`config.mk`:
```
export PLATFORM = ihp-sg13g2
export DESIGN_NAME = u_lsu
export DESIGN_NICKNAME = d
export VERILOG_FILES = /design/src/rtl/lsu_pkg.sv /design/src/rtl/lsu_align.sv /design/src/rtl/u_lsu.sv
export SDC_FILE = /design/constraint.sdc
export NUM_CORES = 1
export LEC_CHECK = 0
export BUFFER_PORTS_ARGS = -buffer_cell sg13g2_buf_4
export CAP_MARGIN = 5
export CORE_AREA = 24 24 219 222
export CTS_BUF_LIST = sg13g2_buf_8 sg13g2_buf_16
export DETAILED_ROUTE_END_ITERATION = 12
export DIE_AREA = 0 0 243 246
export PLACE_DENSITY = 0.54
export SYNTH_ARGS = -nofsm -noshare
export SYNTH_HDL_FRONTEND = slang
export SYNTH_HIERARCHICAL = 1
export SYNTH_SLANG_ARGS = --single-unit
```
`constraint.sdc`:
```
create_clock -name clk -period 1.1 [get_ports clk]
set_input_delay 0.165 -clock clk [delete_from_list [all_inputs] [get_ports clk]]
set_output_delay 0.165 -clock clk [all_outputs]
set_load 0.05 [all_outputs]
```
`src/rtl/lsu_pkg.sv`:
```
// Shared types and helpers for the load/store unit.
// LSU_MISALIGN_CHK_EN (optional) enables the misalignment check in u_lsu.
package lsu_pkg;

  typedef enum logic [1:0] {IDLE, REQ, WAIT, RESP} lsu_st_e;

  localparam logic [3:0] MSK_B = 4'b0001;
  localparam logic [3:0] MSK_H = 4'b0011;
  localparam logic [3:0] MSK_W = 4'b1111;

  // Extract the low byte/half of an already lane-shifted word and extend it.
  function automatic logic [31:0] lsu_ld_ext(input logic [31:0] sh,
                                             input logic [3:0]  msk,
                                             input logic        sext);
    logic [31:0] r;
    if (msk == MSK_B)      r = {{24{sext & sh[7]}}, sh[7:0]};
    else if (msk == MSK_H) r = {{16{sext & sh[15]}}, sh[15:0]};
    else                   r = sh;
    return r;
  endfunction

  function automatic logic lsu_misaligned(input logic [3:0] msk,
                                          input logic [1:0] off);
    logic r;
    case (msk)
      MSK_H:   r = off[0];
      MSK_W:   r = (off != 2'd0);
      4'b0111, 4'b0101, 4'b1001, 4'b1010, 4'b1011, 4'b1101: r = 1'b1;
      default: r = 1'b0;
    endcase
    return r;
  endfunction

endpackage

```
`src/rtl/lsu_align.sv`:
```
// Combinational lane alignment: shifts store mask/data up to the addressed
// lanes, and shifts load data down then extends it.
module lsu_align
  import lsu_pkg::*;
(
  input  logic [3:0]  msk_i,
  input  logic [1:0]  off_i,
  input  logic [31:0] wd_i,
  output logic [3:0]  be_o,
  output logic [31:0] wd_o,
  input  logic [1:0]  roff_i,
  input  logic [3:0]  rmsk_i,
  input  logic        rsext_i,
  input  logic [31:0] rdata_i,
  output logic [31:0] rd_o
);

  // Lanes shifted past byte 3 fall off the 4-bit result.
  assign be_o = msk_i << off_i;
  assign wd_o = wd_i << {off_i, 3'b000};
  assign rd_o = lsu_ld_ext(rdata_i >> {roff_i, 3'b000}, rmsk_i, rsext_i);

endmodule

```
`src/rtl/u_lsu.sv`:
```
// Load/store unit: one outstanding req/gnt/rvalid transaction with timeout.
// Define LSU_MISALIGN_CHK_EN to reject misaligned requests without a dm_req.
module u_lsu
  import lsu_pkg::*;
#(
  parameter int TIMEOUT_CYC = 255,
  parameter int CNT_W       = 8
) (
  input  logic        clk,
  input  logic        rstn,
  input  logic [31:0] lsu_a,
  input  logic [3:0]  lsu_we,
  input  logic [31:0] lsu_wd,
  input  logic [3:0]  lsu_re,
  input  logic        lsu_sext,
  output logic        lsu_busy,
  output logic        lsu_vld,
  output logic [31:0] lsu_rd,
  output logic        lsu_err,
  output logic        dm_req,
  output logic        dm_we,
  output logic [31:0] dm_a,
  output logic [3:0]  dm_be,
  output logic [31:0] dm_wd,
  input  logic        dm_gnt,
  input  logic        dm_rvalid,
  input  logic [31:0] dm_rdata
);

  lsu_st_e          st_q, st_d;
  logic [CNT_W-1:0] cnt_q, cnt_d;
  logic [31:0]      a_q, a_d, wd_q, wd_d, rd_q, rd_d;
  logic [3:0]       be_q, be_d, msk_q, msk_d;
  logic [1:0]       off_q, off_d;
  logic             we_q, we_d, sext_q, sext_d, err_q, err_d;

  logic        st_req, ld_req, tmo;
  logic [3:0]  msk_in, be_al;
  logic [31:0] wd_al, ld_res;

  // A store mask takes priority over a simultaneous load mask.
  assign st_req = |lsu_we;
  assign ld_req = |lsu_re;
  assign msk_in = st_req ? lsu_we : lsu_re;
  assign tmo    = (cnt_q == CNT_W'(TIMEOUT_CYC));

  lsu_align u_align (
    .msk_i   (msk_in),
    .off_i   (lsu_a[1:0]),
    .wd_i    (lsu_wd),
    .be_o    (be_al),
    .wd_o    (wd_al),
    .roff_i  (off_q),
    .rmsk_i  (msk_q),
    .rsext_i (sext_q),
    .rdata_i (dm_rdata),
    .rd_o    (ld_res)
  );

  always_comb begin
    st_d   = st_q;
    cnt_d  = cnt_q;
    a_d    = a_q;
    wd_d   = wd_q;
    rd_d   = rd_q;
    be_d   = be_q;
    msk_d  = msk_q;
    off_d  = off_q;
    we_d   = we_q;
    sext_d = sext_q;
    err_d  = err_q;
    case (st_q)
      IDLE: begin
        cnt_d = '0;
        if (st_req || ld_req) begin
          a_d    = {lsu_a[31:2], 2'b00};
          be_d   = be_al;
          wd_d   = wd_al;
          we_d   = st_req;
          off_d  = lsu_a[1:0];
          msk_d  = msk_in;
          sext_d = lsu_sext;
          rd_d   = '0;
          err_d  = 1'b0;
          st_d   = REQ;
`ifdef LSU_MISALIGN_CHK_EN
          if (lsu_misaligned(msk_in, lsu_a[1:0])) begin
            err_d = 1'b1;
            st_d  = RESP;
          end
`endif
        end
      end
      REQ: begin
        cnt_d = cnt_q + CNT_W'(1);
        if (dm_gnt) begin
          cnt_d = '0;
          st_d  = we_q ? RESP : WAIT;
        end else if (tmo) begin
          err_d = 1'b1;
          st_d  = RESP;
        end
      end
      WAIT: begin
        cnt_d = cnt_q + CNT_W'(1);
        if (dm_rvalid) begin
          rd_d = ld_res;
          st_d = RESP;
        end else if (tmo) begin
          err_d = 1'b1;
          st_d  = RESP;
        end
      end
      RESP: begin
        cnt_d = '0;
        st_d  = IDLE;
      end
      default: st_d = IDLE;
    endcase
  end

  always_ff @(posedge clk or negedge rstn) begin
    if (!rstn) begin
      st_q   <= IDLE;
      cnt_q  <= '0;
      a_q    <= '0;
      wd_q   <= '0;
      rd_q   <= '0;
      be_q   <= '0;
      msk_q  <= '0;
      off_q  <= '0;
      we_q   <= 1'b0;
      sext_q <= 1'b0;
      err_q  <= 1'b0;
    end else begin
      st_q   <= st_d;
      cnt_q  <= cnt_d;
      a_q    <= a_d;
      wd_q   <= wd_d;
      rd_q   <= rd_d;
      be_q   <= be_d;
      msk_q  <= msk_d;
      off_q  <= off_d;
      we_q   <= we_d;
      sext_q <= sext_d;
      err_q  <= err_d;
    end
  end

  assign dm_req   = (st_q == REQ);
  assign dm_we    = we_q;
  assign dm_a     = a_q;
  assign dm_be    = be_q;
  assign dm_wd    = wd_q;
  assign lsu_busy = (st_q != IDLE);
  assign lsu_vld  = (st_q == RESP);
  assign lsu_rd   = lsu_vld ? rd_q : '0;
  assign lsu_err  = lsu_vld & err_q;

endmodule
```
==> impl_metrics.py, run 1 <==
metrics = {
    "power": {
        "leakagePower_nw": 1420,
        "power_per_cell_area_mw_per_mm2": 1390,
        "vdd_ir_drop_max_uv": 12300,
    },
    "final_layout": {
        "antenna_cells": 0,
        "fillers": 2077,
        "multi_input_comb_area_sq_mm": 0.00505,
        "final_cells": 964,
        "ff_latch_area_sq_mm": 0.00574,
        "finalNetCount": 1063,
        "finish.utilization": 0.480,
        "post_route_design_area_sq_mm": 0.0180,
        "fraction_of_layout_instances_using_a_drive_strength_above_1": 0.367,
        "area_delta_synth_final_pct": 60.5,
    },
    "routing": {
        "first_pass_iters": 4,
        "top_layer_used": "Metal4",
        "vias_per_cell": 5.64,
        "routed_wirelength_mm": 31.5,
        "initialDrtViolationCount": 292,
        "route.metal3.wl_mm": 15.5,
        "postRouteAntennaNets": 0,
        "route.detailed.wl_per_inst_um": 32.7,
        "detail_route.wirelength.metal2_mm": 15.8,
        "route.metal4.wl_um": 169,
        "route.vias.total": 5441,
        "remaining_drc_errors": 0,
    },
    "cts": {
        "clkLatencyLatePin_ns": 0.37,
        "clk_pin_slew_ns": 0.02,
        "cts-buffers-inserted": 49,
        "tritoncts_clock_tree": "built",
        "cts_max_level": 5,
        "clock_path_buffers": 3,
        "cts.sinks": 117,
        "root_buffer": "sg13g2_buf_8",
    },
    "status": {
        "outcome": "complete, but fails checks",
        "failed_checks": "max-fanout violations, negative setup slack",
    },
    "worst_setup_path": {
        "setup.worst_path.class": "flop to primary output",
        "critical_path_peak_fanout": 8,
        "critical_path_arrival_ns": 1.13,
        "critical_path.endpoint_type": "primary output",
        "critical_path.startpoint_type": "flop",
        "crit_required_ns": 0.94,
    },
    "die": {
        "std_cell_rows": 51,
        "number_of_tap_cells_inserted": 0,
        "io_pins": 214,
        "dieHeight_um": 246,
        "floorplan.initialDensity": 0.299,
        "design.core.area_sq_mm": 0.0376,
        "design.die.area_sq_mm": 0.0598,
        "die_width_um": 243,
    },
    "global_routing": {
        "grt_pass1_wl_mm": 46.3,
        "grt_max_degree": 17,
        "track_usage": 0.0692,
        "grt_pass1_vias": 6055,
        "initial_antenna_violation_count": 0,
        "grt_remaining_overflow": 0,
    },
    "placed_design": {
        "hpwlAfterDp_mm": 25.1,
        "gpl.final_weighted_congestion": 0.613,
        "post-place-cells": 853,
        "post_dp_cell_area_sq_mm": 0.0150,
        "numPortBuffers": 211,
    },
    "logic_synthesis": {
        "synthesis.yosys.warnings": 4,
        "ys_top_cells_by_area": "sg13g2_dfrbpq_1 (51%), sg13g2_mux2_1 (15%), sg13g2_and2_1 (6.4%)",
        "postSynthAreaPerCell_sq_um": 19.8,
        "synth.most_common_cell": "sg13g2_dfrbpq_1",
        "synth.top_cell.area_share": 0.510,
        "yosys.area.top_type": "sg13g2_dfrbpq_1",
        "ys.flop_type": "sg13g2_dfrbpq_1",
        "postSynthCellCount": 567,
        "synth_cell_type_count": 33,
        "ys_top_cells_by_count": "sg13g2_dfrbpq_1 (117), sg13g2_mux2_1 (93), sg13g2_and2_1 (79)",
        "flops_latches_synth": 117,
        "ys_seq_area_frac": 0.510,
        "synth.cell_area_sq_mm": 0.0112,
    },
    "timing": {
        "final-max-slew-violation-count": 0,
        "max_clock_freq_mhz": 774,
        "fin_skew_ns": 0.0136,
        "finalWorstPathRequiredPeriod_ns": 1.29,
        "tightest_slew_ns": 0.242,
        "timing.final.hold_violations": 0,
        "layout_setup_ws_ns": -0.192,
        "drv_fanout": 1,
        "setup-violations-final": 108,
        "timing.slew.headroom": 0.903,
        "min_period_over_period": 1.17,
        "unrepaired_setup_endpoints_after_global_routing": "yes",
        "setup_total_negative_slack_ns": -8.15,
    },
    "min_path": {
        "min-delay-path-class": "primary input to flop",
    },
    "job": {
        "max_cap_viol_count": 0,
    },
}
kinds of logic after synthesis:
logic type                count (synthesis)  synth area share
AOI/OAI and AO/OA                       121             0.117
xor gates and xnor gates                  8            0.0103
buffers and inverters                    43            0.0484
DFF                                     117             0.510
muxes                                   100             0.172
other                                     1          0.000646
and+or+nand+nor                         177             0.142
worst paths after layout:
kind	from	end	slack, ns	depth (start not counted)
max reg2reg	st_q[0]	dm_a[22]	-0.06	9
max	st_q[0]	lsu_rd[2]	-0.19	6
min in group asynchronous	rstn	dm_a[14]	0.46	2
min reg2reg	err_q	err_q	0.28	2
min	dm_gnt	st_q[1]	0.04	3
max in group asynchronous	rstn	dm_wd[13]	0.21	4
placed cells by master, fill, tap and decap left out, drive strengths merged:
cell type,synthesis,routed
mux4,6,6
nor4,3,3
o21ai,23,23
dfrbpq,117,117
mux2,94,94
inv,2,14
dlygate4sd3,0,32
tielo,1,2
buf,41,393
nand3,3,3
nand2,26,26
a21oi,38,38
a221oi,1,1
and2,79,79
xor2,5,5
a22oi,7,7
a21o,52,52
and4,2,2
nor2,21,21
nor3,2,2
nor2b,24,24
nand4,1,1
and3,1,1
xnor2,3,3
nand2b,10,10
or2,1,1
nand3b,4,4
critical path, stage by stage, from the launching register on:
cell and delay [ns]:
sg13g2_dfrbpq_2 0.18, sg13g2_buf_2 0.07, sg13g2_and2_2 0.12, sg13g2_buf_8 0.10
sg13g2_buf_8 0.08, sg13g2_and2_1 0.10, sg13g2_buf_8 0.09
layout make-up:
class                      count  area share
clock buffer                  49      0.0834
clock inverter                12     0.00362
inverter                       2    0.000603
multi-input combinational    406       0.280
sequential                   117       0.318
tie                            2    0.000805
timing repair buffer         376       0.314
sequential cells by signal, summed over array words and instances (netlist names):
signal	count
cnt_q	8
dm_a	30
dm_be	4
dm_wd	32
dm_we	1
err_q	1
msk_q	4
off_q	2
rd_q	32
sext_q	1
st_q	2
what timing repair did:
item                                    in CTS  in global routing
endpoints found under the setup margin      57                135
hold endpoints to repair                    31                  1
pin swaps                                    8                  6
hold buffers                                31                  1
gates cloned                                 0                  0
setup buffers                                6                 12
gates resized for setup                     55                 44
report_power, final:
part	switching (mW)	total, mW	internal [mW]
Sequential	0.725	8.88	8.16
Clock	1.72	6.06	4.34
Combinational	4.86	10.1	5.21
metal layers:
metal,global-route usage,up-vias
Metal4,0,0
Metal3,0.122,33
Metal1,-,2857
Metal5,0,-
Metal2,0.157,2551
stage by stage:
stage | setup WS (ns) | power [mW] | hold slack [ns]
final | -0.192 | 25.0 | 0.0368
after global routing | -0.262 | 26.0 | 0.0250
after CTS | -0.215 | 24.3 | 0.0137
after detailed placement | -0.108 | 17.8 | 0.278
after global placement | -0.0878 | 17.7 | 0.274
after floorplan | -0.0721 | 14.4 | 0.262
No activity file was read; power rests on OpenSTA's default activity.
==> run 2: changes to the inputs <==
--- a/config.mk
+++ b/config.mk
@@ -7,11 +7,13 @@
 export LEC_CHECK = 0
 export BUFFER_PORTS_ARGS = -buffer_cell sg13g2_buf_4
 export CAP_MARGIN = 5
+export CELL_PAD_IN_SITES_DETAIL_PLACEMENT = 0
+export CELL_PAD_IN_SITES_GLOBAL_PLACEMENT = 1
 export CORE_AREA = 24 24 219 222
 export CTS_BUF_LIST = sg13g2_buf_8 sg13g2_buf_16
 export DETAILED_ROUTE_END_ITERATION = 12
 export DIE_AREA = 0 0 243 246
-export PLACE_DENSITY = 0.54
+export PLACE_DENSITY = 0.64
 export SYNTH_ARGS = -nofsm -noshare
 export SYNTH_HDL_FRONTEND = slang
 export SYNTH_HIERARCHICAL = 1
==> run 2 against run 1 <==
- critical path depth did not move
- sequential share of layout area grew 0.083 points
- non-clock buffer count fell by 4
- register-to-register slack hardly changed
- clock power is essentially flat
- the flow still finishes with violations (max-fanout violations, negative setup slack)
- largest cell class unchanged
- design area down 0.26%
- worst hold slack improved by 0.019 ns
- final cell count is 0.41% lower
- first-iteration DRC count fell by 32%
- sequential power about the same
- clock skew shrank 0.0090 ns
==> impl_metrics.py, run 2 (same netlist as run 1, synthesis figures left out) <==
metrics = {
    "cts": {
        "clk_pin_slew_ns": 0.02,
        "tritoncts_clock_tree": "built",
        "cts-buffers-inserted": 49,
        "cts_max_level": 5,
        "root_buffer": "sg13g2_buf_8",
        "cts.sinks": 117,
        "clkLatencyLatePin_ns": 0.37,
        "clock_path_buffers": 3,
    },
    "routing": {
        "initialDrtViolationCount": 200,
        "postRouteAntennaNets": 0,
        "route.detailed.wl_per_inst_um": 32.4,
        "routed_wirelength_mm": 31.1,
        "remaining_drc_errors": 0,
        "vias_per_cell": 5.53,
        "first_pass_iters": 4,
        "route.vias.total": 5308,
    },
    "final_layout": {
        "fraction_of_layout_instances_using_a_drive_strength_above_1": 0.377,
        "area_delta_synth_final_pct": 60.1,
        "finalNetCount": 1059,
        "layout.cells.most_common_list": "sg13g2_buf_4 (179), sg13g2_dfrbpq_1 (114), sg13g2_buf_8 (97), sg13g2_mux2_1 (93), sg13g2_and2_1 (69)",
        "leading_cell_type_in_the_layout_fill_and_taps_excluded": "sg13g2_buf_4",
        "antenna_cells": 0,
        "final_cells": 960,
    },
    "timing": {
        "max_clock_freq_mhz": 789,
        "tightest_slew_ns": 0.305,
        "unrepaired_setup_endpoints_after_global_routing": "yes",
        "fin_skew_ns": 0.00457,
        "setup_total_negative_slack_ns": -6.04,
        "finalWorstPathRequiredPeriod_ns": 1.27,
        "layout_setup_ws_ns": -0.168,
        "drv_fanout": 1,
        "min_period_over_period": 1.15,
        "setup-violations-final": 57,
        "timing.final.hold_violations": 0,
        "timing.slew.headroom": 0.878,
        "final-max-slew-violation-count": 0,
        "worst_hold_slack_ns": 0.0554,
    },
    "placed_design": {
        "post-place-cells": 847,
        "gpl.final_weighted_congestion": 0.592,
        "numPortBuffers": 211,
        "hpwlAfterDp_mm": 24.9,
    },
    "worst_setup_path": {
        "critical_path.startpoint_type": "flop",
        "crit_required_ns": 0.94,
        "critical_path_arrival_ns": 1.10,
        "critical_path_peak_fanout": 7,
        "setup.worst_path.class": "flop to primary output",
        "critical_path.endpoint_type": "primary output",
    },
    "die": {
        "dieHeight_um": 246,
        "std_cell_rows": 51,
        "design.die.area_sq_mm": 0.0598,
        "io_pins": 214,
        "die_width_um": 243,
        "design.core.area_sq_mm": 0.0376,
        "number_of_tap_cells_inserted": 0,
        "floorplan.initialDensity": 0.299,
    },
    "power": {
        "power_per_cell_area_mw_per_mm2": 1380,
        "leakagePower_nw": 1410,
        "p_total_mw": 24.8,
        "vdd_ir_drop_max_uv": 31600,
    },
    "global_routing": {
        "grt_pass1_wl_mm": 46.6,
        "grt_remaining_overflow": 0,
        "grt_pass1_vias": 6047,
        "grt_max_degree": 17,
        "initial_antenna_violation_count": 0,
        "track_usage": 0.0692,
    },
    "min_path": {
        "min-delay-path-class": "primary input to flop",
    },
    "job": {
        "max_cap_viol_count": 0,
    },
    "status": {
        "failed_checks": "max-fanout violations, negative setup slack",
        "outcome": "complete, but fails checks",
    },
}
## run 2: cell type report
| type | count | area, sq um |
|---|---|---|
| inverter | 2 | 10.9 |
| timing repair buffer | 372 | 5620 |
| multi-input combinational | 406 | 5050 |
| sequential | 117 | 5740 |
| tie | 2 | 14.5 |
| clock buffer | 49 | 1500 |
| clock inverter | 12 | 65.3 |
| fill | 2143 | 19600 |
## run 2: critical path, stage by stage, from the launching register on
cell             delay [ns]
sg13g2_dfrbpq_2        0.18
sg13g2_buf_2           0.07
sg13g2_and2_1          0.10
sg13g2_buf_8           0.10
sg13g2_buf_8           0.08
sg13g2_and2_2          0.11
sg13g2_buf_8           0.09
## run 2: per-layer routing
| layer | part of all wire | vias up | GRT usage | wire length, um |
|---|---|---|---|---|
| Metal4 | 0.0086 | 2 | 0 | 267 |
| Metal2 | 0.52 | 2415 | 0.164 | 16300 |
| Metal5 | 0.00045 | - | 0 | 14 |
| Metal1 | - | 2853 | - | - |
| Metal3 | 0.47 | 38 | 0.117 | 14500 |
## run 2: what timing repair did
item / 4_1_cts / 5_1_grt
endpoints found under the setup margin: 76 / 136
pin swaps: 9 / 9
hold buffers: 32 / 0
gates resized for setup: 58 / 33
setup buffers: 11 / 10
endpoints found under the hold margin: 32 / 0
## run 2: power by group
group | switching, mW | internal, mW
Combinational | 4.75 | 5.14
Sequential | 0.713 | 8.16
Clock | 1.71 | 4.33
Total | 7.16 | 17.6
## run 2: through the flow
step	utilization	area (sq um)	setup WS, ns
2_1_floorplan	-	11300	-0.0721
3_3_place_gp	0.400	15000	-0.0582
3_5_place_dp	0.400	15000	-0.0929
4_1_cts	0.471	17700	-0.208
5_1_grt	0.479	18000	-0.262
6_report	0.479	18000	-0.168
## run 2: worst paths after layout
kind,from,endpoint,slack (ns),cells after the start
setup / recovery,st_q[0],lsu_err,-0.17,6
max in group asynchronous,rstn,rd_q[31],0.15,5
hold reg to reg,rd_q[10],rd_q[10],0.30,1
hold / removal,dm_gnt,st_q[1],0.06,3
setup reg to reg,off_q[1],rd_q[16],-0.06,7
min in group asynchronous,rstn,dm_a[4],0.39,2
==> run 3: changes to the inputs <==
--- a/config.mk
+++ b/config.mk
@@ -9,11 +9,12 @@
 export CAP_MARGIN = 5
 export CELL_PAD_IN_SITES_DETAIL_PLACEMENT = 0
 export CELL_PAD_IN_SITES_GLOBAL_PLACEMENT = 1
-export CORE_AREA = 24 24 219 222
+export CORE_AREA = 22 22 217 220
 export CTS_BUF_LIST = sg13g2_buf_8 sg13g2_buf_16
 export DETAILED_ROUTE_END_ITERATION = 12
-export DIE_AREA = 0 0 243 246
+export DIE_AREA = 0 0 239 242
 export PLACE_DENSITY = 0.64
+export RECOVER_POWER = 50
 export SYNTH_ARGS = -nofsm -noshare
 export SYNTH_HDL_FRONTEND = slang
 export SYNTH_HIERARCHICAL = 1
==> run 3 against run 2 <==
- the run still ends with max-fanout violations, negative setup slack unresolved
- power barely moved
- wire length fell by 1.3%
- non-clock buffer count rose by 6
- core utilization fell by 1.0 points
- critical path type unchanged
==> impl_metrics.py, run 3 (same netlist as run 1, synthesis figures left out) <==
metrics = {
    "cts": {
        "cts.sinks": 117,
        "clock_path_buffers": 3,
        "root_buffer": "sg13g2_buf_8",
        "cts_max_level": 5,
        "tritoncts_clock_tree": "built",
        "cts-buffers-inserted": 49,
        "clk_pin_slew_ns": 0.02,
        "clkLatencyLatePin_ns": 0.36,
    },
    "final_layout": {
        "finalNetCount": 1065,
        "final_cells": 965,
        "finish.utilization": 0.469,
        "antenna_cells": 0,
        "area_delta_synth_final_pct": 59.7,
        "fillers": 2199,
        "leading_cell_type_in_the_layout_fill_and_taps_excluded": "sg13g2_buf_4",
        "fraction_of_layout_instances_using_a_drive_strength_above_1": 0.358,
        "layout.cells.most_common_list": "sg13g2_buf_4 (180), sg13g2_dfrbpq_1 (114), sg13g2_mux2_1 (92), sg13g2_buf_8 (91), sg13g2_buf_1 (81)",
    },
    "global_routing": {
        "grt_pass1_vias": 6177,
        "grt_pass1_wl_mm": 46.0,
        "track_usage": 0.0709,
        "grt_remaining_overflow": 0,
        "initial_antenna_violation_count": 0,
        "grt_max_degree": 17,
    },
    "timing": {
        "fin_skew_ns": 0.00426,
        "unrepaired_setup_endpoints_after_global_routing": "yes",
        "worst_hold_slack_ns": 0.0454,
        "layout_setup_ws_ns": -0.122,
        "final-max-slew-violation-count": 0,
        "max_clock_freq_mhz": 818,
        "min_period_over_period": 1.11,
        "setup-violations-final": 53,
        "timing.final.hold_violations": 0,
        "drv_fanout": 1,
        "finalWorstPathRequiredPeriod_ns": 1.22,
        "timing.slew.headroom": 0.880,
        "tightest_slew_ns": 0.302,
    },
    "routing": {
        "first_pass_iters": 4,
        "route.vias.total": 5433,
        "route.detailed.wl_per_inst_um": 31.8,
        "initialDrtViolationCount": 194,
        "routed_wirelength_mm": 30.7,
        "postRouteAntennaNets": 0,
        "remaining_drc_errors": 0,
        "vias_per_cell": 5.63,
    },
    "die": {
        "io_pins": 214,
        "std_cell_rows": 52,
        "floorplan.initialDensity": 0.293,
        "design.die.area_sq_mm": 0.0578,
        "die_width_um": 239,
        "design.core.area_sq_mm": 0.0383,
        "number_of_tap_cells_inserted": 0,
        "dieHeight_um": 242,
    },
    "worst_setup_path": {
        "critical_path_arrival_ns": 1.06,
        "setup.worst_path.class": "flop to primary output",
        "timing.critical_path.slowest_cell_delay_ns": 0.18,
        "critical_path.startpoint_type": "flop",
        "critical_path.endpoint_type": "primary output",
        "critPathBufInv": 3,
        "path_cells": "and2_2 > buf_8 > buf_2 > and2_2 > buf_8",
        "critical_path_peak_fanout": 7,
        "worst_path_dominant_cell_family": "buffers and inverters",
        "r2r_setup_slack_ns": -0.06,
        "crit_required_ns": 0.94,
        "worst_path_max_delay_cell": "sg13g2_dfrbpq_2",
    },
    "placed_design": {
        "post-place-cells": 854,
        "hpwlAfterDp_mm": 24.6,
        "gpl.final_weighted_congestion": 0.615,
        "numPortBuffers": 211,
        "dp_slack_ns": -0.145,
    },
    "power": {
        "vdd_ir_drop_max_uv": 16900,
        "power_per_cell_area_mw_per_mm2": 1380,
        "p_total_mw": 24.8,
        "leakagePower_nw": 1460,
    },
    "status": {
        "outcome": "complete, but fails checks",
        "failed_checks": "max-fanout violations, negative setup slack",
    },
    "min_path": {
        "min-delay-path-class": "primary input to flop",
    },
    "job": {
        "max_cap_viol_count": 0,
    },
}
[run 3: cell types whose count changed in the layout (fill, tap and decap cells not counted), sizes merged]
cell and delta:
inv -1, buf +6
[run 3: final cells by class]
type,count,area (sq um),area share
timing repair buffer,378,5590,0.311
clock inverter,11,59.9,0.00334
multi-input combinational,406,5030,0.280
inverter,2,10.9,0.000606
tie,2,14.5,0.000809
clock buffer,49,1500,0.0838
sequential,117,5740,0.320
[run 3: per-layer routing]
| layer | share of wire | GRT usage | routed length (um) |
|---|---|---|---|
| Metal3 | 0.49 | 0.124 | 15000 |
| Metal4 | 0.010 | 0.000458 | 314 |
| Metal2 | 0.50 | 0.163 | 15400 |
| Metal5 | 0 | 0 | 0 |
[run 3: path summary, 6_finish.rpt]
kind                            startpoint  depth (start not counted)          to
max in group asynchronous             rstn                          4     st_q[1]
worst min register to register       err_q                          2       err_q
worst min-delay path                dm_gnt                          3     st_q[1]
worst max register to register    off_q[1]                          7    rd_q[16]
worst max-delay path               st_q[0]                          5  lsu_rd[26]
min in group asynchronous             rstn                          2   dm_wd[26]
[run 3: where the power goes]
part	switching (mW)	total [mW]	internal (mW)
clock network	1.70	6.03	4.33
logic	4.76	9.87	5.11
registers	0.715	8.87	8.16
[run 3: worst min-delay path: stages]
cell and delay (ns):
sg13g2_buf_4 0.07, sg13g2_o21ai_1 0.06, sg13g2_nand2_1 0.04
[run 3: what timing repair did]
action / in CTS / in global routing
pin swaps: 21 / 12
hold buffers: 31 / 1
endpoints found under the hold margin: 31 / 1
resized for setup: 61 / 45
endpoints found under the setup margin: 118 / 114
setup buffers: 8 / 12
[run 3: metrics by stage]
step                area, sq um  setup TNS, ns
global placement          14900          -6.16
finish                    18000          -3.28
floorplan                 11300         -0.718
CTS                       17500          -4.23
global route              18000          -9.36
detailed placement        14900          -9.18
